`config.mk`:
```
export PLATFORM = asap7
export DESIGN_NAME = video_pattern_gen_flat
export DESIGN_NICKNAME = d
export VERILOG_FILES = /design/src/rtl/video_pattern_gen_if.sv /design/src/rtl/video_pattern_gen.sv /design/src/flat_wrapper.sv
export SDC_FILE = /design/constraint.sdc
export NUM_CORES = 1
export LEC_CHECK = 0
export BUFFER_PORTS_ARGS = -buffer_cell BUFx2_ASAP7_75t_R
export CAP_MARGIN = 20
export CORE_MARGIN = 1
export CORE_UTILIZATION = 35
export CORNER = WC
export DETAILED_ROUTE_END_ITERATION = 16
export PLACE_DENSITY = 0.58
export SYNTH_ARGS = -nofsm -noshare
export SYNTH_HDL_FRONTEND = slang
export SYNTH_SLANG_ARGS = --single-unit
```
`constraint.sdc`:
```
# times in ps, capacitances in fF
create_clock -name clk -period 451 [get_ports clk]
set_input_delay 90.2 -clock clk [delete_from_list [all_inputs] [get_ports clk]]
set_output_delay 90.2 -clock clk [all_outputs]
set_load 1 [all_outputs]
```
`src/rtl/video_pattern_gen_if.sv`:
```
// Pixel stream bundle: data, strobe, line start, frame start.
// The generator drives it (master); the downstream scaler listens (slave).
interface video_pattern_gen_if #(
    parameter int PIXEL_WIDTH = 8
);
    logic [PIXEL_WIDTH-1:0] do_o;
    logic                   de_o;
    logic                   hs_o;
    logic                   vs_o;

    modport master (output do_o, de_o, hs_o, vs_o);
    modport slave  (input  do_o, de_o, hs_o, vs_o);
endinterface

```
`src/rtl/video_pattern_gen.sv`:
```
// Paced test-pattern video source with programmable geometry.
// Config is shadowed at every frame start; frames are never cut short.
module video_pattern_gen #(
    parameter int PIXEL_WIDTH  = 8,
    parameter int CNT_WIDTH    = 12,
    parameter int PERIOD_WIDTH = 8
) (
    input  logic                    clk,
    input  logic                    rst,
    input  logic                    en_i,
    input  logic [PERIOD_WIDTH-1:0] pix_period_i,
    input  logic [CNT_WIDTH-1:0]    line_width_i,
    input  logic [CNT_WIDTH-1:0]    frame_height_i,
    input  logic [2:0]              pattern_i,
    input  logic [PIXEL_WIDTH-1:0]  pattern_arg_i,
    video_pattern_gen_if.master     vid,
    output logic                    busy_o,
    output logic [15:0]             frame_cnt_o
);

    typedef enum logic {
        IDLE = 1'b0,
        RUN  = 1'b1
    } state_t;

    state_t state_q, state_d;

    // Shadow config, stored as "limit minus one" so compares are direct.
    logic [PERIOD_WIDTH-1:0] pm1_q, pm1_d;
    logic [CNT_WIDTH-1:0]    wm1_q, wm1_d;
    logic [CNT_WIDTH-1:0]    hm1_q, hm1_d;
    logic [2:0]              pat_q, pat_d;
    logic [PIXEL_WIDTH-1:0]  arg_q, arg_d;

    logic [PERIOD_WIDTH-1:0] cnt_q, cnt_d;
    logic [CNT_WIDTH-1:0]    x_q, x_d;
    logic [CNT_WIDTH-1:0]    y_q, y_d;

    logic [PIXEL_WIDTH-1:0]  do_q, do_d;
    logic                    de_q, de_d;
    logic                    hs_q, hs_d;
    logic                    vs_q, vs_d;
    logic                    busy_q, busy_d;
    logic                    done_q, done_d;
    logic [15:0]             fcnt_q, fcnt_d;

    logic [PIXEL_WIDTH-1:0]  pix;
    logic [CNT_WIDTH-1:0]    x_shr;

    // Pattern value for the pixel at the current (x,y).
    always_comb begin
        pix   = '0;
        x_shr = x_q >> arg_q[3:0];
        unique case (pat_q)
            3'd0: pix = PIXEL_WIDTH'(x_q);
            3'd1: pix = PIXEL_WIDTH'(y_q);
            3'd2: pix = (x_q == CNT_WIDTH'(arg_q)) ? '1 : '0;
            3'd3: pix = x_shr[0] ? '0 : '1;
            3'd4: pix = (x_q == y_q) ? '1 : '0;
            3'd5: pix = arg_q;
            default: pix = '0;
        endcase
    end

    // Next-state: pixel pacing, raster walk, frame wrap and config latch.
    always_comb begin
        state_d = state_q;
        pm1_d   = pm1_q;
        wm1_d   = wm1_q;
        hm1_d   = hm1_q;
        pat_d   = pat_q;
        arg_d   = arg_q;
        cnt_d   = cnt_q;
        x_d     = x_q;
        y_d     = y_q;
        do_d    = do_q;
        de_d    = 1'b0;
        hs_d    = 1'b0;
        vs_d    = 1'b0;
        busy_d  = busy_q;
        done_d  = 1'b0;
        fcnt_d  = done_q ? fcnt_q + 16'd1 : fcnt_q;

        unique case (state_q)
            IDLE: begin
                if (en_i) begin
                    state_d = RUN;
                    busy_d  = 1'b1;
                end
            end
            RUN: begin
                if (cnt_q == pm1_q) begin
                    cnt_d = '0;
                    de_d  = 1'b1;
                    hs_d  = (x_q == '0);
                    vs_d  = (x_q == '0) && (y_q == '0);
                    do_d  = pix;
                    if (x_q == wm1_q) begin
                        x_d = '0;
                        if (y_q == hm1_q) begin
                            y_d    = '0;
                            done_d = 1'b1;
                            if (!en_i) begin
                                state_d = IDLE;
                                busy_d  = 1'b0;
                            end
                        end else begin
                            y_d = y_q + CNT_WIDTH'(1);
                        end
                    end else begin
                        x_d = x_q + CNT_WIDTH'(1);
                    end
                end else begin
                    cnt_d = cnt_q + PERIOD_WIDTH'(1);
                end
            end
            default: state_d = IDLE;
        endcase

        // Frame start: from idle, or seamless restart after the last pixel.
        if (en_i && (state_q == IDLE || done_d)) begin
            pm1_d = (pix_period_i == '0) ? '0
                  : pix_period_i - PERIOD_WIDTH'(1);
            wm1_d = (line_width_i == '0) ? '0
                  : line_width_i - CNT_WIDTH'(1);
            hm1_d = (frame_height_i == '0) ? '0
                  : frame_height_i - CNT_WIDTH'(1);
            pat_d = pattern_i;
            arg_d = pattern_arg_i;
            cnt_d = '0;
            x_d   = '0;
            y_d   = '0;
        end
    end

    // State and output registers.
    always_ff @(posedge clk) begin
        if (rst) begin
            state_q <= IDLE;
            pm1_q   <= '0;
            wm1_q   <= '0;
            hm1_q   <= '0;
            pat_q   <= '0;
            arg_q   <= '0;
            cnt_q   <= '0;
            x_q     <= '0;
            y_q     <= '0;
            do_q    <= '0;
            de_q    <= 1'b0;
            hs_q    <= 1'b0;
            vs_q    <= 1'b0;
            busy_q  <= 1'b0;
            done_q  <= 1'b0;
            fcnt_q  <= '0;
        end else begin
            state_q <= state_d;
            pm1_q   <= pm1_d;
            wm1_q   <= wm1_d;
            hm1_q   <= hm1_d;
            pat_q   <= pat_d;
            arg_q   <= arg_d;
            cnt_q   <= cnt_d;
            x_q     <= x_d;
            y_q     <= y_d;
            do_q    <= do_d;
            de_q    <= de_d;
            hs_q    <= hs_d;
            vs_q    <= vs_d;
            busy_q  <= busy_d;
            done_q  <= done_d;
            fcnt_q  <= fcnt_d;
        end
    end

    assign vid.do_o    = do_q;
    assign vid.de_o    = de_q;
    assign vid.hs_o    = hs_q;
    assign vid.vs_o    = vs_q;
    assign busy_o      = busy_q;
    assign frame_cnt_o = fcnt_q;

endmodule

```
`src/flat_wrapper.sv`:
```
// flat-port wrapper written by rule: the top's interface ports become plain ports
module video_pattern_gen_flat 
#(
    parameter int PIXEL_WIDTH  = 8,
    parameter int CNT_WIDTH    = 12,
    parameter int PERIOD_WIDTH = 8
)
  (clk, rst, en_i, pix_period_i, line_width_i, frame_height_i, pattern_i, pattern_arg_i, busy_o, frame_cnt_o, vid_do_o, vid_de_o, vid_hs_o, vid_vs_o);
  video_pattern_gen_if #(.PIXEL_WIDTH(PIXEL_WIDTH)) vid_i ();
  input  logic clk;
  input  logic rst;
  input  logic en_i;
  input  logic [PERIOD_WIDTH-1:0] pix_period_i;
  input  logic [CNT_WIDTH-1:0] line_width_i;
  input  logic [CNT_WIDTH-1:0] frame_height_i;
  input  logic [2:0] pattern_i;
  input  logic [PIXEL_WIDTH-1:0] pattern_arg_i;
  output logic busy_o;
  output logic [15:0] frame_cnt_o;
  output wire logic [$bits(vid_i.do_o)-1:0] vid_do_o;
  output wire logic [$bits(vid_i.de_o)-1:0] vid_de_o;
  output wire logic [$bits(vid_i.hs_o)-1:0] vid_hs_o;
  output wire logic [$bits(vid_i.vs_o)-1:0] vid_vs_o;
  assign vid_do_o = vid_i.do_o;
  assign vid_de_o = vid_i.de_o;
  assign vid_hs_o = vid_i.hs_o;
  assign vid_vs_o = vid_i.vs_o;
  video_pattern_gen #(.PIXEL_WIDTH(PIXEL_WIDTH), .CNT_WIDTH(CNT_WIDTH), .PERIOD_WIDTH(PERIOD_WIDTH)) u_core (.clk(clk), .rst(rst), .en_i(en_i), .pix_period_i(pix_period_i), .line_width_i(line_width_i), .frame_height_i(frame_height_i), .pattern_i(pattern_i), .pattern_arg_i(pattern_arg_i), .vid(vid_i), .busy_o(busy_o), .frame_cnt_o(frame_cnt_o));
endmodule
```
==> summary.txt, run 1 <==
FF-to-FF End: u_core.y_q[7]
Die height: 18.2 um
Final setup violating endpoints: 64
Post-synth net total: 765
Global-route wire length before repair: 2840 um
# DRC: 0
Worst Path Max Fanout: 13
R2R depth: 7
Count of final hold-check violations: 0
Fmax: 2140 MHz
CTS clk-pin slew, worst paths: 48 ps
Final WL: 1790 um
I/O Pins: 74
Vias in the first global route: 5926
Hold endpoint: u_core.pat_q[0]
Crit path DAT: 546 ps
HPWL after DPL: 1380 um
Grt total ovfl: 0
Share of the synthesized area in the top cell type: 0.334
Initial core utilization: 0.357
LEAKAGE: 1480 nW
Synth top cells by count: DFFHQNx1, AO21x1, INVx1, XNOR2x2, BUFx2
Actual slew at the worst max-slew pin: 171 ps
RSZ-0062 raised after global routing: yes
Final WS setup: -16.0 ps
Drt pass-1 iters: 4
CP Launch Type: register
Nets: 910
Min-delay src: pattern_i[0]
Die X: 18.2 um
Clock root buffer: BUFx4
Req. time, crit path: 530 ps
Leading area contributor after synthesis: DFFHQNx1
Most frequent cell after synthesis: DFFHQNx1
Failing checks: setup timing
Vias: 6475
Antenna cells: 0
Clk sinks: 105
Per-cell routed wire length: 1.81 um
Slew Limit Headroom: 0.466
CTS tree: built
Synth area leaders: DFFHQNx1, XNOR2x2, AO21x1
Largest net degree at the start of global routing: 37
CTS H-tree depth: 3
DRT antenna net count: 0
Post-synth cell types: 32
Post-DR vias/cell: 6.56
Setup Slack @ Placement: -16.7 ps
Peak VDD IR: 0.00160 V
Sequential element share of the synthesized area: 0.334
Clock latency on the worst-skew pair: 102 ps
Max Cap Viol: 0
R2R Setup Slk: -16 ps
Hold Slack: 32.8 ps
Cell count after synthesis: 719
Tmin final: 467 ps
PortBufs: 73
Gp weighted congestion: 0.538
Final Power: 491 uW
Most common flop cell mapped by yosys: DFFHQNx1
Synthesis warning total: 1
Worst R2R Start: u_core.cnt_q[0]
Number of DRC markers in iteration 0: 137
Period utilization: 1.04
CTS buffer count: 9
Fin. max-slew vios: 0
Ys async rst share: 0
GRT Total Usage: 0.0664
Final Skew: 9.15 ps
Rows: 59
Status: finished, violations left
PwrDens: 4510 nW/um^2
Critical path type: reg2reg
Clock buffer depth: 2
Synth Register Bits: 105
Mapped Area: 91.7 sq um
Core footprint: 257 sq um
Hold_buf cts: 0
Layout cell share with drive strength beyond 1: 0.465
Area Growth Syn to Fin: 18.7%
Worst min path class: in2reg
Die area: 331 sq um
Syn avg cell area: 0.128 sq um
Hold Path Stages: 2
CP Capture Type: register
final cells by class:
| class | instances | area (sq um) |
|---|---|---|
| Fill cell | 1318 | 148 |
| Multi-Input combinational cell | 479 | 53.7 |
| Sequential cell | 105 | 30.6 |
| Timing Repair Buffer | 204 | 15.8 |
| Tap cell | 118 | 3.44 |
| Inverter | 65 | 2.86 |
| Clock buffer | 13 | 2.07 |
| Clock inverter | 3 | 0.292 |
worst max path at each step:
stage,slack (ps),start,endpoint,depth (start not counted)
4_1_cts,-15,u_core.pm1_q[3],u_core.y_q[9],7
6_report,-16,u_core.cnt_q[0],u_core.y_q[7],7
5_1_grt,-24,u_core.pm1_q[3],u_core.y_q[5],7
3_5_place_dp,-17,u_core.x_q[3],u_core.x_q[9],7
2_1_floorplan,-50,u_core.x_q[4],u_core.y_q[8],9
3_3_place_gp,-14,u_core.x_q[3],u_core.x_q[9],7
cells in the final DEF, fill, tap and decap left out, types with 2 or more instances in the layout:
cell type  Yosys  layout
XOR2x2        25      25
AND4x1        52      52
OR2x2         16      16
OR4x1         16      16
BUFx10         0       2
AOI211x1       5       5
OAI21x1       24      24
BUFx2         53     190
AND3x1        21      20
NOR3x1         2       2
OAI22x1        7       7
BUFx4          0       9
AOI22x1        2       2
OR3x1         31      30
AND2x4         0       5
BUFx6f         0       7
OR5x1          8       8
AND5x2         0       3
AOI21x1        5       5
BUFx3         15       5
AO21x1        66      63
OA21x2        23      23
NOR2x1        34      34
DFFHQNx1     105     105
AND5x1         5       2
INVx1         65      64
AND2x2        25      20
BUFx24         0       2
OA211x2       26      26
NAND2x1       24      24
AO21x2         0       3
XNOR2x2       56      56
power by group:
part,switching [mW],total [mW],leakage [nW],internal [mW]
logic,0.0461,0.104,1160,0.0570
clock network,0.0759,0.151,44.8,0.0753
registers,0.00680,0.235,275,0.228
logic make-up after synthesis:
family | count (synthesis) | share of synthesized area
compound gates | 163 | 0.193
xor+xnor | 82 | 0.144
buf+inv | 135 | 0.0900
flops | 105 | 0.334
simple gates | 234 | 0.240
through the flow:
step / utilization / instances / setup TNS, ps / area [sq um]
3_5_place_dp: 0.409 / 964 / -228 / 105
5_1_grt: 0.423 / 987 / -1078 / 109
6_report: 0.423 / 987 / -340 / 109
2_1_floorplan: - / 719 / -814 / 93.0
3_3_place_gp: 0.409 / 964 / -192 / 105
4_1_cts: 0.421 / 983 / -270 / 108
metal layers:
metal	wire, um	part of all wire	vias to the layer above	GRT usage
M6	0	0	0	0
M1	-	-	2753	-
M5	45	0.025	0	0.0201
M4	109	0.061	40	0.0155
M7	0	0	-	0
M2	836	0.47	3466	0.172
M3	798	0.45	216	0.119
timing repair:
| item | CTS | global route |
|---|---|---|
| hold endpoints to repair | 0 | 0 |
| setup buffers | 3 | 4 |
| resized for setup | 11 | 5 |
| setup endpoints to repair | 56 | 78 |
| pin swaps | 15 | 8 |
state kept, by name (all words and copies together) (netlist names):
signal and cells:
u_core.state_q 1, u_core.vid.vs_o 1, u_core.vid.de_o 1, u_core.vid.hs_o 1
u_core.vid.do_o 8, u_core.done_q 1, u_core.pat_q 3, u_core.y_q 12
u_core.hm1_q 12, u_core.pm1_q 8, u_core.arg_q 8, u_core.busy_o 1
u_core.frame_cnt_o 16, u_core.x_q 12, u_core.wm1_q 12, u_core.cnt_q 8
critical path: stages (launching register included):
cell and delay (ps):
DFFHQNx1 95, XOR2x2 49, OR4x1 75, OR3x1 63, OR4x1 65, BUFx6f 38
OAI21x1 19, OA211x2 41
(Power assumes the default switching activity.)
==> inputs of run 2 (changes only) <==
- CORE_UTILIZATION: 35 -> 45
- PLACE_DENSITY: 0.58 -> 0.7
==> summary.txt, run 2 (synthesis results as in run 1) <==
PwrDens: 4380 nW/um^2 (-3.0%)
Post-DR vias/cell: 6.87 (+4.7%)
Number of flip-flops in the largest register: 16 (unchanged)
PortBufs: 73 (unchanged)
Critical path type: reg2reg
Fin. max-slew vios: 0 (unchanged)
CTS tree: built
Nets: 918 (+0.88%)
DP Cell Count: 949 (-1.6%)
DRT antenna net count: 0 (unchanged)
CTS H-tree depth: 3 (unchanged)
R2R Setup Slk: -13 ps (+3 ps)
Non-filler cells, final: 981 (-0.61%)
Antenna cells: 0 (unchanged)
Clock buffer depth: 2 (unchanged)
Failing checks: setup timing
Vias in the first global route: 6553 (+11%)
Core footprint: 199 sq um (-22%)
FF-to-FF End: u_core.wm1_q[9]
Crit path DAT: 544 ps (-2 ps)
Tmin final: 464 ps (-2.87 ps)
Internal Power: 343 uW (-5.0%)
GRT Total Usage: 0.0848 (+0.0183)
Per-cell routed wire length: 1.87 um (+3.3%)
Vias: 6738 (+4.1%)
Layout cell share with drive strength beyond 1: 0.474 (+0.00944)
Max Cap Viol: 0 (unchanged)
Core Util, Final: 0.552 (+0.129)
Die area: 265 sq um (-20%)
Final setup violating endpoints: 50 (-22%)
Final Power: 481 uW (-1.9%)
Clock root buffer: BUFx4
Die height: 16.3 um (-11%)
Peak VDD IR: 0.00154 V (-3.8%)
Initial core utilization: 0.460 (+0.103)
Hold_buf cts: 0 (unchanged)
RSZ-0062 raised after global routing: yes
Actual slew at the worst max-slew pin: 191 ps (+20.4 ps)
DP Area: 105 sq um (-0.53%)
Slew Limit Headroom: 0.403 (-0.0637)
Psw: 137 uW (+6.6%)
Worst min path class: in2reg
Largest net degree at the start of global routing: 33 (-11%)
Final WL: 1840 um (+2.6%)
Hold Path Stages: 2 (unchanged)
Number of DRC markers in iteration 0: 167 (+22%)
Clk sinks: 105 (unchanged)
Final WS setup: -13.1 ps (+2.87 ps)
Count of final hold-check violations: 0 (unchanged)
Area Growth Syn to Fin: 19.9%
Status: finished, violations left
CTS buffer count: 9 (unchanged)
Gp weighted congestion: 0.623 (+16%)
Drt pass-1 iters: 4 (unchanged)
Most frequent cells in the layout: BUFx2, DFFHQNx1, INVx1, AO21x1, XNOR2x2
Logic gate share of total power: 0.223 (+0.011)
Period utilization: 1.03 (-0.00637)
Worst Path Max Fanout: 26 (+13)
CP Capture Type: register
Sw Share: 0.285 (+0.0227)
Min-delay src: rst
HPWL after DPL: 1430 um (+3.4%)
LEAKAGE: 1490 nW (+0.46%)
CP Launch Type: register
Layout fillers: 1001 (-24%)
Fmax: 2150 MHz (+0.62%)
Worst R2R Start: u_core.x_q[1]
Grt total ovfl: 0 (unchanged)
Most common cell after layout, fill and taps aside: BUFx2
Die X: 16.3 um (-11%)
Sequential power share: 0.490 (+0.011)
Finished Cell Area: 110 sq um (+1.1%)
I/O Pins: 74 (unchanged)
Rows: 52 (-12%)
R2R depth: 7 (unchanged)
CTS clk-pin slew, worst paths: 52 ps (+3 ps)
Clock latency on the worst-skew pair: 102 ps (about the same)
Global-route wire length before repair: 2960 um (+4.0%)
Final Skew: 8.93 ps (-0.229 ps)
Req. time, crit path: 531 ps (about the same)
Clock share of power: 0.287 (-0.021)
Hold endpoint: u_core.busy_o
# DRC: 0 (unchanged)
## run 2: cell types whose count changed in the layout (fill, tap and decap cells not counted), sizes merged
cell     delta
BUF         +5
CKINVDC     +4
INV         -1
## run 2: metal layers
layer  vias up  GRT usage  wire, um
M1        2770          -         -
M2        3582      0.188       739
M3         327      0.173       893
M4          59     0.0193       136
M5           0     0.0306        67
M6           0          0         0
M7           -          0         0
## run 2: repair_timing
| action | CTS | global route |
|---|---|---|
| gates cloned | 2 | 0 |
| resized for setup | 12 | 14 |
| setup endpoints to repair | 55 | 80 |
| setup buffers | 7 | 7 |
| pin swaps | 12 | 26 |
## run 2: cell type report
class | count | area (sq um) | area share
multi-input cells | 479 | 53.9 | 0.490
well taps | 104 | 3.03 | 0.0276
clock buffers | 10 | 1.36 | 0.0123
flip-flops and latches | 105 | 30.6 | 0.278
repair buffers | 212 | 16.7 | 0.151
inverters | 65 | 2.86 | 0.0260
clock inverters | 6 | 1.56 | 0.0142
## run 2: power groups by stage
stage | logic, mW | registers [mW] | clock network [mW]
floorplan | 0.0800 | 0.244 | 0
global placement | 0.100 | 0.245 | 0
detailed placement | 0.102 | 0.245 | 0
CTS | 0.105 | 0.236 | 0.140
global route | 0.112 | 0.237 | 0.147
finish | 0.107 | 0.236 | 0.138
## run 2: how the worst max path moves through the flow
| stage | from | endpoint | slack, ps |
|---|---|---|---|
| 4_1_cts | u_core.cnt_q[0] | u_core.x_q[9] | -16 |
| 5_1_grt | u_core.x_q[1] | u_core.wm1_q[6] | -25 |
| 3_3_place_gp | u_core.pm1_q[3] | u_core.x_q[4] | -8 |
| 2_1_floorplan | u_core.x_q[4] | u_core.y_q[8] | -50 |
| 3_5_place_dp | u_core.pm1_q[3] | u_core.x_q[4] | -14 |
| 6_report | u_core.x_q[1] | u_core.wm1_q[9] | -13 |
## run 2: metrics by stage
stage	TNS, ps	hold slack [ps]	setup WS, ps
global route	-1051	10.2	-24.7
detailed placement	-284	91.6	-14.1
CTS	-255	13.4	-15.9
floorplan	-814	85.9	-50.0
finish	-442	17.8	-13.1
global placement	-138	89.8	-8.38
## run 2: worst max-delay path, stage by stage, from the launching register on
cell,delay (ps)
DFFHQNx1,107
XOR2x2,49
OR4x1,68
NOR3x1,35
AO31x2,58
BUFx12f,44
AND4x1,50
AO21x1,26
==> inputs of run 3 (changes only) <==
- ABC_AREA: unset -> 1
- CAP_MARGIN: 20 -> unset
- PLACE_DENSITY: 0.7 -> 0.69
==> summary.txt, run 3 <==
Status: finished, violations left
Failing checks: setup timing
Crit path max-delay cell type: DFFHQNx1
Clock share of power: 0.295 (+0.008)
Finished Cell Area: 129 sq um (+17%)
Fin. max-slew vios: 0 (unchanged)
PortBufs: 73 (unchanged)
Final Skew: 10.7 ps (+1.79 ps)
I/O Pins: 74 (unchanged)
Drt pass-1 iters: 4 (unchanged)
Psw: 156 uW (+13%)
Synth Register Bits: 105 (unchanged)
Gp weighted congestion: 0.591 (-5.1%)
Ys async rst share: 0 (unchanged)
Initial core utilization: 0.457 (-0.00308)
Largest net degree at the start of global routing: 39 (+18%)
Clock buffer depth: 2 (unchanged)
R2R depth: 10 (+3)
CTS clk-pin slew, worst paths: 49 ps (-3 ps)
Slowest stage delay, CP: 99 ps (-8 ps)
Share of the synthesized area in the top cell type: 0.271 (-0.0625)
Clock latency on the worst-skew pair: 103 ps (about the same)
Most common cell on crit path: NOR2x1
Mapped Area: 113 sq um (+23%)
FF-to-FF End: u_core.x_q[3]
Core Util, Final: 0.521 (-0.0308)
Peak VDD IR: 0.00192 V (+25%)
Antenna cells: 0 (unchanged)
Fmax: 2210 MHz (+2.6%)
Worst Setup EP: u_core.x_q[3]
Clk sinks: 105 (unchanged)
Synth top cells by count: INVx1, DFFHQNx1, AOI21x1, NAND2x1, NOR2x1
Count of final hold-check violations: 0 (unchanged)
Cells along the critical path: XOR2x2 > NOR2x1 > NAND2x1 > NOR2x1 > NAND2x1 > NOR2x1 > AOI21x1 > OAI21x1 > BUFx6f > NOR2x2
Number of DRC markers in iteration 0: 145 (-13%)
CTS tree: built
Critical path type: reg2reg
Min-delay src: pattern_arg_i[5]
Most frequent cell after synthesis: INVx1
Actual slew at the worst max-slew pin: 229 ps (+38.0 ps)
Post-DR vias/cell: 6.28 (-8.5%)
Grt total ovfl: 0 (unchanged)
Sequential power share: 0.457 (-0.033)
Area Growth Syn to Fin: 14.0%
Setup Slack @ Placement: -5.52 ps (+8.59 ps)
Syn avg cell area: 0.122 sq um (-4.5%)
Most common cell after layout, fill and taps aside: BUFx2
LEAKAGE: 1670 nW (+13%)
Cell count after synthesis: 926 (+29%)
Worst setup path startpoint: u_core.x_q[1]
Die height: 17.8 um (+9.6%)
Worst Path Max Fanout: 13 (-50%)
Die area: 318 sq um (+20%)
Req. time, crit path: 530 ps (about the same)
Final setup violating endpoints: 8 (-84%)
GRT Total Usage: 0.0752 (-0.00955)
Final WS setup: -1.14 ps (+11.9 ps)
Rows: 58 (+12%)
DP Area: 125 sq um (+19%)
Max Cap Viol: 0 (unchanged)
Final WL: 1940 um (+5.6%)
Synth area leaders: DFFHQNx1, AOI21x1, XOR2x2
Worst R2R Start: u_core.x_q[1]
CTS buffer count: 9 (unchanged)
DRT antenna net count: 0 (unchanged)
Period utilization: 1.00 (-0.0265)
Sw Share: 0.304 (+0.0192)
Most common flop cell mapped by yosys: DFFHQNx1
Synthesis warning total: 1 (unchanged)
Number of flip-flops in the largest register: 16 (unchanged)
RSZ-0062 raised after global routing: yes
Hold_buf cts: 0 (unchanged)
Non-filler cells, final: 1172 (+19%)
CTS H-tree depth: 3 (unchanged)
Worst min path class: in2reg
Post-synth net total: 972 (+27%)
Slew Limit Headroom: 0.284 (-0.119)
DP Cell Count: 1148 (+21%)
Most frequent cells in the layout: BUFx2, INVx1, DFFHQNx1, AOI21x1, NAND2x1
Internal Power: 354 uW (+3.4%)
Core footprint: 247 sq um (+24%)
Global-route wire length before repair: 3190 um (+8.0%)
Logic gate share of total power: 0.248 (+0.025)
Leading area contributor after synthesis: DFFHQNx1
Final Power: 512 uW (+6.3%)
Vias in the first global route: 6907 (+5.4%)
CP Capture Type: register
Clock root buffer: BUFx4
Crit path DAT: 531 ps (-13 ps)
Vias: 7362 (+9.3%)
Sequential element share of the synthesized area: 0.271 (-0.0625)
Per-cell routed wire length: 1.65 um (-12%)
Nets: 1097 (+19%)
Post-synth cell types: 29 (-9.4%)
HPWL after DPL: 1560 um (+9.4%)
Die X: 17.8 um (+9.6%)
PwrDens: 3980 nW/um^2 (-9.1%)
Layout cell share with drive strength beyond 1: 0.348 (-0.126)
CP Launch Type: register
Tmin final: 452 ps (-11.9 ps)
# DRC: 0 (unchanged)
R2R Setup Slk: -1 ps (+12 ps)
==> run 3: cell types whose count changed after synthesis, moves of 26 or more <==
cell	previous run	this run
INVx1	65	131
NAND2x1	24	87
OAI21x1	24	61
NOR2x2	0	30
XOR2x2	25	59
XNOR2x2	56	21
NOR2x1	34	82
AND4x1	52	11
OA211x2	26	0
AOI21x1	5	102
AO21x1	66	33
==> run 3: critical path, delay by kind of cell (launching register included) <==
kind                   cells  cell delay (ps)
AND/OR/NAND/NOR            6              133
XOR/XNOR                   1               60
AO/OA/AOI/OAI              2               74
buffers and inverters      1               61
flip-flops                 1               99
==> run 3: power groups by stage <==
stage               logic [mW]  registers [mW]  clock network [mW]
finish                   0.127           0.234               0.151
global route             0.134           0.234               0.159
CTS                      0.126           0.234               0.153
detailed placement       0.124           0.243                   0
global placement         0.123           0.243                   0
floorplan               0.0971           0.242                   0
==> run 3: worst min path at each step <==
stage / slack, ps / cells after the start / to
floorplan: 84 / 1 / u_core.frame_cnt_o[7]
global placement: 87 / 1 / u_core.frame_cnt_o[7]
detailed placement: 87 / 1 / u_core.frame_cnt_o[7]
CTS: 14 / 3 / u_core.arg_q[5]
global route: 9 / 3 / u_core.arg_q[5]
finish: 18 / 3 / u_core.arg_q[5]
==> run 3: layout make-up <==
class	instances	area, sq um
clock inverter	4	0.612
tap	116	3.38
fill	1306	118
sequential	105	30.6
multi-input combinational	631	72.0
inverter	131	5.77
clock buffer	12	1.91
timing repair buffer	173	14.3
==> run 3: per-layer routing <==
layer / vias to the layer above / wire length [um] / global-route usage
M7: - / 0 / 0
M6: 0 / 0 / 0
M2: 3892 / 881 / 0.191
M4: 38 / 125 / 0.0165
M1: 3179 / - / -
M3: 253 / 890 / 0.141
M5: 0 / 42 / 0.0192
==> run 3: cells by family after synthesis <==
kind of cell	after synthesis	share of synthesized area
simple gates	305	0.274
compound gates	241	0.240
buf+inv	190	0.0938
flops	105	0.271
xor+xnor	85	0.122
==> run 3: what timing repair did <==
item                                    CTS  global route
resized for setup                         4            18
cloned                                    0             2
pin swaps                                 7             8
endpoints found under the setup margin   65            72
setup buffers                             6             0
==> run 3: through the flow <==
step                      setup TNS [ps]  hold slack [ps]
after floorplan                    -2853             83.7
after global placement                 0             86.7
after detailed placement           -42.1             87.5
after CTS                          -22.2             14.2
after global routing               -1262             8.64
final                              -3.02             17.6
